===== src/rtl/led_string_decoder.sv =====
// Decodes a single-wire LED serial stream back into pixel words with per-pixel
// index, frame latch detection, overflow/partial flags and pulse-width errors.
module led_string_decoder #(
  parameter int CLK_PERIOD_NS     = 50,
  parameter int DATA_WIDTH        = 24,
  parameter int N_LEDS_PER_STRING = 150,
  parameter int MIN_HIGH_NS       = 150,
  parameter int BIT_THRESHOLD_NS  = 600,
  parameter int MAX_HIGH_NS       = 1200,
  parameter int RESET_NS          = 50000
) (
  input  logic                                   clk,
  input  logic                                   reset,
  input  logic                                   sdi,
  output logic [DATA_WIDTH-1:0]                  pixel_data,
  output logic                                   pixel_valid,
  output logic [$clog2(N_LEDS_PER_STRING)-1:0]   pixel_index,
  output logic                                   frame_done,
  output logic [$clog2(N_LEDS_PER_STRING+1)-1:0] frame_pixel_count,
  output logic                                   frame_overflow,
  output logic                                   frame_partial,
  output logic                                   bit_error,
  output logic                                   busy
);
  localparam int MIN_HIGH  = MIN_HIGH_NS / CLK_PERIOD_NS;
  localparam int BIT_THR   = BIT_THRESHOLD_NS / CLK_PERIOD_NS;
  localparam int MAX_HIGH  = MAX_HIGH_NS / CLK_PERIOD_NS;
  localparam int RESET_CYC = RESET_NS / CLK_PERIOD_NS;
  localparam int IDXW      = $clog2(N_LEDS_PER_STRING);
  localparam int PCW       = $clog2(N_LEDS_PER_STRING + 1);
  localparam int HCW       = $clog2(MAX_HIGH + 2);
  localparam int LCW       = $clog2(RESET_CYC + 1);
  localparam int BCW       = $clog2(DATA_WIDTH);

  typedef enum logic [1:0] {WAIT_IDLE, IDLE, HIGH, LOW} state_t;

  state_t                state_q, state_d;
  logic                  sync1_q, sync1_d, sync2_q, sync2_d, sync3_q, sync3_d;
  logic [HCW-1:0]        high_cnt_q, high_cnt_d;
  logic [LCW-1:0]        low_cnt_q, low_cnt_d;
  logic                  bit_stb_q, bit_stb_d, bit_val_q, bit_val_d;
  logic [DATA_WIDTH-1:0] shift_q, shift_d;
  logic [BCW-1:0]        bit_cnt_q, bit_cnt_d;
  logic [PCW-1:0]        pix_cnt_q, pix_cnt_d;
  logic                  ovf_q, ovf_d, any_bits_q, any_bits_d;
  logic [DATA_WIDTH-1:0] pixel_data_q, pixel_data_d;
  logic                  pixel_valid_q, pixel_valid_d;
  logic [IDXW-1:0]       pixel_index_q, pixel_index_d;
  logic                  frame_done_q, frame_done_d;
  logic [PCW-1:0]        frame_pixel_count_q, frame_pixel_count_d;
  logic                  frame_overflow_q, frame_overflow_d;
  logic                  frame_partial_q, frame_partial_d;
  logic                  bit_error_q, bit_error_d, busy_q, busy_d;
  logic                  rise, fall, latch;

  always_comb begin
    sync1_d = sdi;
    sync2_d = sync1_q;
    sync3_d = sync2_q;
    rise  = sync2_q & ~sync3_q;
    fall  = ~sync2_q & sync3_q;
    // Fires only on the cycle the low count reaches the limit, so never with an edge.
    latch = ~sync2_q && (low_cnt_q == LCW'(RESET_CYC - 1));

    high_cnt_d = high_cnt_q;
    if (fall)
      high_cnt_d = '0;
    else if (sync2_q && high_cnt_q != HCW'(MAX_HIGH + 1))
      high_cnt_d = high_cnt_q + 1'b1;

    low_cnt_d = low_cnt_q;
    if (rise)
      low_cnt_d = '0;
    else if (!sync2_q && low_cnt_q != LCW'(RESET_CYC))
      low_cnt_d = low_cnt_q + 1'b1;

    state_d             = state_q;
    bit_stb_d           = 1'b0;
    bit_val_d           = 1'b0;
    bit_error_d         = 1'b0;
    busy_d              = busy_q;
    frame_done_d        = 1'b0;
    frame_pixel_count_d = frame_pixel_count_q;
    frame_overflow_d    = frame_overflow_q;
    frame_partial_d     = frame_partial_q;
    shift_d             = shift_q;
    bit_cnt_d           = bit_cnt_q;
    pix_cnt_d           = pix_cnt_q;
    ovf_d               = ovf_q;
    any_bits_d          = any_bits_q;
    pixel_valid_d       = 1'b0;
    pixel_data_d        = pixel_data_q;
    pixel_index_d       = pixel_index_q;

    // Classified bits arrive one cycle after the falling edge.
    if (bit_stb_q) begin
      any_bits_d = 1'b1;
      shift_d    = {shift_q[DATA_WIDTH-2:0], bit_val_q};
      if (bit_cnt_q == BCW'(DATA_WIDTH - 1)) begin
        bit_cnt_d    = '0;
        pixel_data_d = {shift_q[DATA_WIDTH-2:0], bit_val_q};
        if (pix_cnt_q < PCW'(N_LEDS_PER_STRING)) begin
          pixel_valid_d = 1'b1;
          pixel_index_d = pix_cnt_q[IDXW-1:0];
          pix_cnt_d     = pix_cnt_q + 1'b1;
        end else begin
          ovf_d = 1'b1;
        end
      end else begin
        bit_cnt_d = bit_cnt_q + 1'b1;
      end
    end

    unique case (state_q)
      WAIT_IDLE: if (latch) state_d = IDLE;
      IDLE: if (rise) begin
        state_d = HIGH;
        busy_d  = 1'b1;
      end
      HIGH: if (fall) begin
        state_d = LOW;
        if (high_cnt_q < HCW'(MIN_HIGH) || high_cnt_q > HCW'(MAX_HIGH)) begin
          bit_error_d = 1'b1;
        end else begin
          bit_stb_d = 1'b1;
          bit_val_d = high_cnt_q > HCW'(BIT_THR);
        end
      end
      LOW: begin
        if (rise) begin
          state_d = HIGH;
        end else if (latch) begin
          state_d = IDLE;
          busy_d  = 1'b0;
          if (any_bits_q) begin
            frame_done_d        = 1'b1;
            frame_pixel_count_d = pix_cnt_q;
            frame_overflow_d    = ovf_q;
            frame_partial_d     = bit_cnt_q != '0;
          end
          shift_d    = '0;
          bit_cnt_d  = '0;
          pix_cnt_d  = '0;
          ovf_d      = 1'b0;
          any_bits_d = 1'b0;
        end
      end
      default: state_d = WAIT_IDLE;
    endcase
  end

  always_ff @(posedge clk) begin
    if (reset) begin
      state_q             <= WAIT_IDLE;
      sync1_q             <= 1'b0;
      sync2_q             <= 1'b0;
      sync3_q             <= 1'b0;
      high_cnt_q          <= '0;
      low_cnt_q           <= '0;
      bit_stb_q           <= 1'b0;
      bit_val_q           <= 1'b0;
      shift_q             <= '0;
      bit_cnt_q           <= '0;
      pix_cnt_q           <= '0;
      ovf_q               <= 1'b0;
      any_bits_q          <= 1'b0;
      pixel_data_q        <= '0;
      pixel_valid_q       <= 1'b0;
      pixel_index_q       <= '0;
      frame_done_q        <= 1'b0;
      frame_pixel_count_q <= '0;
      frame_overflow_q    <= 1'b0;
      frame_partial_q     <= 1'b0;
      bit_error_q         <= 1'b0;
      busy_q              <= 1'b0;
    end else begin
      state_q             <= state_d;
      sync1_q             <= sync1_d;
      sync2_q             <= sync2_d;
      sync3_q             <= sync3_d;
      high_cnt_q          <= high_cnt_d;
      low_cnt_q           <= low_cnt_d;
      bit_stb_q           <= bit_stb_d;
      bit_val_q           <= bit_val_d;
      shift_q             <= shift_d;
      bit_cnt_q           <= bit_cnt_d;
      pix_cnt_q           <= pix_cnt_d;
      ovf_q               <= ovf_d;
      any_bits_q          <= any_bits_d;
      pixel_data_q        <= pixel_data_d;
      pixel_valid_q       <= pixel_valid_d;
      pixel_index_q       <= pixel_index_d;
      frame_done_q        <= frame_done_d;
      frame_pixel_count_q <= frame_pixel_count_d;
      frame_overflow_q    <= frame_overflow_d;
      frame_partial_q     <= frame_partial_d;
      bit_error_q         <= bit_error_d;
      busy_q              <= busy_d;
    end
  end

  assign pixel_data        = pixel_data_q;
  assign pixel_valid       = pixel_valid_q;
  assign pixel_index       = pixel_index_q;
  assign frame_done        = frame_done_q;
  assign frame_pixel_count = frame_pixel_count_q;
  assign frame_overflow    = frame_overflow_q;
  assign frame_partial     = frame_partial_q;
  assign bit_error         = bit_error_q;
  assign busy              = busy_q;
endmodule


===== config.mk =====
export PLATFORM = asap7
export DESIGN_NAME = led_string_decoder
export DESIGN_NICKNAME = d
export VERILOG_FILES = /design/src/rtl/led_string_decoder.sv
export SDC_FILE = /design/constraint.sdc
export NUM_CORES = 1
export LEC_CHECK = 0
export CAP_MARGIN = 15
export CORE_MARGIN = 2.5
export CORE_UTILIZATION = 30
export CORNER = WC
export CTS_BUF_LIST = BUFx8_ASAP7_75t_R
export CTS_CLUSTER_DIAMETER = 5
export DETAILED_ROUTE_END_ITERATION = 6
export DONT_BUFFER_PORTS = 1
export PLACE_DENSITY = 0.51
export SLEW_MARGIN = 30
export SYNTH_ARGS = -nofsm -noshare
export SYNTH_HDL_FRONTEND = slang
export SYNTH_SLANG_ARGS = --single-unit
export TNS_END_PERCENT = 1

===== constraint.sdc =====
# times in ps, capacitances in fF
create_clock -name clk -period 460 [get_ports clk]
set_input_delay 92 -clock clk [delete_from_list [all_inputs] [get_ports clk]]
set_output_delay 92 -clock clk [all_outputs]
set_load 0.5 [all_outputs]

==> flow_summary_export.csv <==
group,metric,value,unit
run_status,outcome,"completed",
power,power_leakage,955,nW
worst_setup_path,r2r_end,"frame_pixel_count[2]",
synthesis,ys_async_sr_fraction,0,%
cells_and_area,fillers,1078,
global_route,grt_pass1_vias,3832,
synthesis,synth_warnings,1,
worst_setup_path,critPathKind,"reg -> reg",
clock_tree,cts_setup_buffers,0,
route,routed_wl,1210,µm
die,start_util,30.7,%
worst_setup_path,r2r_setup_slack,31,ps
timing,fin_setup_tns,0,ps
worst_setup_path,r2r-start,"low_cnt_q[5]",
route,drtPass1Iterations,4,
route,dr.first_iter.drc_count,109,
synthesis,yosysSeqAreaShare,43.3,%
placed_design,dpl.hpwl,845,µm
power,max-vdd-ir-drop,0.00174,V
timing,fin_crit_sh,93.3,%
worst_setup_path,critPathArrivalTime,486,ps
clock_tree,cts-root-buf,"BUFx8",
timing,rsz0062_at_grt,"no",
route,viasPerCell,6.65,
route,via_count,4139,
worst_setup_path,crit_chain,"OR3x1 -> OR4x1 -> BUFx2 -> OR5x1 -> OAI21x1",
clock_tree,cts_repair_resize_count,0,
synthesis,yosysUniqueCellTypes,28,
timing,fmax,2330,MHz
die,num_rows,56,
min_path,holdPathStages,1,
clock_tree,cts_tree,"built",
global_route,grt_max_degree,51,
worst_setup_path,critPathRequiredTime,517,ps
synthesis,ys.flop_type,"DFFHQNx1",
timing,fin_crit,429,ps
timing,worst_slew_pin_slew,162,ps
clock_tree,clkTransAtPathRegs,28,ps
timing,slew-limit-headroom,49.5,%
die,die_h,20.4,µm
cells_and_area,drive_gt1_share,29.2,%
clock_tree,clk_path_buf_depth,2,
power,powerDensity,5020,mW/mm²
cells_and_area,stdcell_count,622,
clock_tree,cts_buffers,9,
placed_design,dp.cells,602,
worst_setup_path,worst_setup_path_start_kind,"register",
min_path,min_path_type,"in -> reg",
timing,finalHoldViolations,0,
synthesis,avgSynthCellArea,0.127,µm²
synthesis,netlist_area,71.4,µm²
die,coreArea,233,µm²
timing,report.final.slew_viol_count,0,
global_route,grt_pass1_wl,1930,µm
clock_tree,cts-htree-levels,3,
timing,skew,5.26,ps
min_path,holdCritStartpoint,"reset",
global_route,grt.total_usage,3.55,%
synthesis,synth_cells,562,
clock_tree,clk_latency,80,ps
min_path,min_to,"sync3_q",
die,die_w,20.4,µm
cells_and_area,area_growth_syn_to_layout,-0.306,%
synthesis,synthesis.nets,565,
worst_setup_path,crit_slowest_cell,"DFFHQNx1",
route,wire_per_inst,1.95,µm
cells_and_area,fin_nets,508,
placed_design,portBuffers,0,
run,max_cap_violations,0,
clock_tree,clock_sinks,106,
worst_setup_path,max_stage_delay,97,ps
cells_and_area,num_antenna_cells,0,
die,pin_count,49,
global_route,grt_overflow,0,
route,drc,0,
worst_setup_path,reg2reg_depth,5,
synthesis,synth-seq-cells,106,
die,die_area,417,µm²
placed_design,gp_congestion,0.512,
worst_setup_path,critPathCaptureType,"register",
timing,finalSetupViolations,0,
worst_setup_path,cp_max_fo,17,
route,drtAntennaViolNets,0,
[worst max-delay path: cells and delay by family, from the launching register on]
kind                   cells  cell delay, ps
buffers and inverters      1              62
flip-flops                 1              97
AO/OA/AOI/OAI              1              18
AND/OR/NAND/NOR            3             226
[final cells by class]
class | count | area [µm²] | share of cell area (%)
clock inverters | 6 | 0.408 | 0.573
well taps | 112 | 3.27 | 4.59
clock buffers | 10 | 1.75 | 2.46
repair buffers | 27 | 2.45 | 3.44
flip-flops and latches | 106 | 30.9 | 43.4
inverters | 86 | 3.76 | 5.28
multi-input cells | 275 | 28.6 | 40.2
[cell families (layout without fill, tap and decap cells)]
kind of cell | after synthesis | after routing | synth area share [%]
buffers and inverters | 181 | 129 | 16.6
AND/OR/NAND/NOR | 159 | 159 | 20.9
AO/OA/AOI/OAI | 110 | 110 | 17.9
flip-flops | 106 | 106 | 43.3
XOR/XNOR | 6 | 6 | 1.35
[timing repair]
action	4_1_cts	5_1_grt
hold buffers	2	0
endpoints found under the setup margin	0	0
endpoints found under the hold margin	2	0
[registers in the layout, indices dropped and copies added, names as in the netlist, 2 cells and up]
signal,cells
pixel_data,24
low_cnt_q,10
shift_q,23
state_q,2
pix_cnt_q,8
high_cnt_q,5
pixel_index,8
frame_pixel_count,8
bit_cnt_q,5
[metal layers]
metal | up-vias | track usage [%] | wire length (µm)
M7 | - | 0 | 0
M6 | 0 | 0 | 0
M5 | 0 | 0.952 | 27
M4 | 33 | 1.71 | 105
M3 | 148 | 6.20 | 536
M2 | 2265 | 8.56 | 543
M1 | 1693 | - | -
[synth_stat cells (all sizes together), types with 3 or more instances]
| cell | count | share of area (%) |
|---|---|---|
| NAND2 | 57 | 7.0 |
| INV | 86 | 5.3 |
| AND3 | 12 | 1.5 |
| XOR2 | 4 | 0.90 |
| AND2 | 10 | 1.2 |
| OR5 | 18 | 2.9 |
| AOI211 | 3 | 0.73 |
| NOR2 | 10 | 1.2 |
| DFFHQN | 106 | 43 |
| AO21 | 4 | 0.49 |
| OAI21 | 21 | 3.4 |
| BUF | 95 | 11 |
| AOI21 | 6 | 0.98 |
| OA21 | 12 | 1.7 |
| OA211 | 62 | 10 |
| OR4 | 13 | 1.9 |
| OR3 | 17 | 2.1 |
| OR2 | 16 | 2.0 |
[power breakdown]
group,switching (mW),internal (mW)
clock,0.0715,0.0616
sequential,0.000631,0.215
combinational,0.00486,0.00239
[cells in the final DEF, fill, tap and decap left out, types with 2 or more instances in the layout]
cell	count
AOI211x1	3
NAND2x1	57
INVx2	2
OA21x2	12
OAI21x1	21
AO21x1	4
NOR3x1	2
OR2x2	16
INVx1	88
OR4x1	13
AND3x1	12
AND2x2	10
OA211x2	62
NOR2x1	10
XOR2x2	4
AOI21x1	6
OR3x1	17
AND5x1	2
OR5x1	18
BUFx8	10
BUFx2	22
XNOR2x2	2
DFFHQNx1	105
[stage by stage]
stage          util (%)  cell area (µm²)  hold WS, ps  total power [mW]  setup slack [ps]
4_1_cts            30.4             70.7         1.37             0.362              34.1
3_3_place_gp       29.4             68.4         70.7             0.232              37.0
6_report           30.6             71.2         5.83             0.357              30.9
2_1_floorplan         -             71.4         71.7             0.233              26.5
5_1_grt            30.6             71.2        0.737             0.368              16.2
3_5_place_dp       29.4             68.4         71.1             0.232              36.3
[worst max path at each step]
stage / from / to / cells after the start
CTS: low_cnt_q[5] / frame_pixel_count[3] / 5
floorplan: low_cnt_q[1] / pix_cnt_q[4] / 7
global placement: low_cnt_q[5] / frame_pixel_count[4] / 5
finish: low_cnt_q[5] / frame_pixel_count[2] / 5
detailed placement: low_cnt_q[5] / frame_pixel_count[7] / 5
global route: low_cnt_q[5] / frame_pixel_count[2] / 5
(Power assumes the default switching activity.)
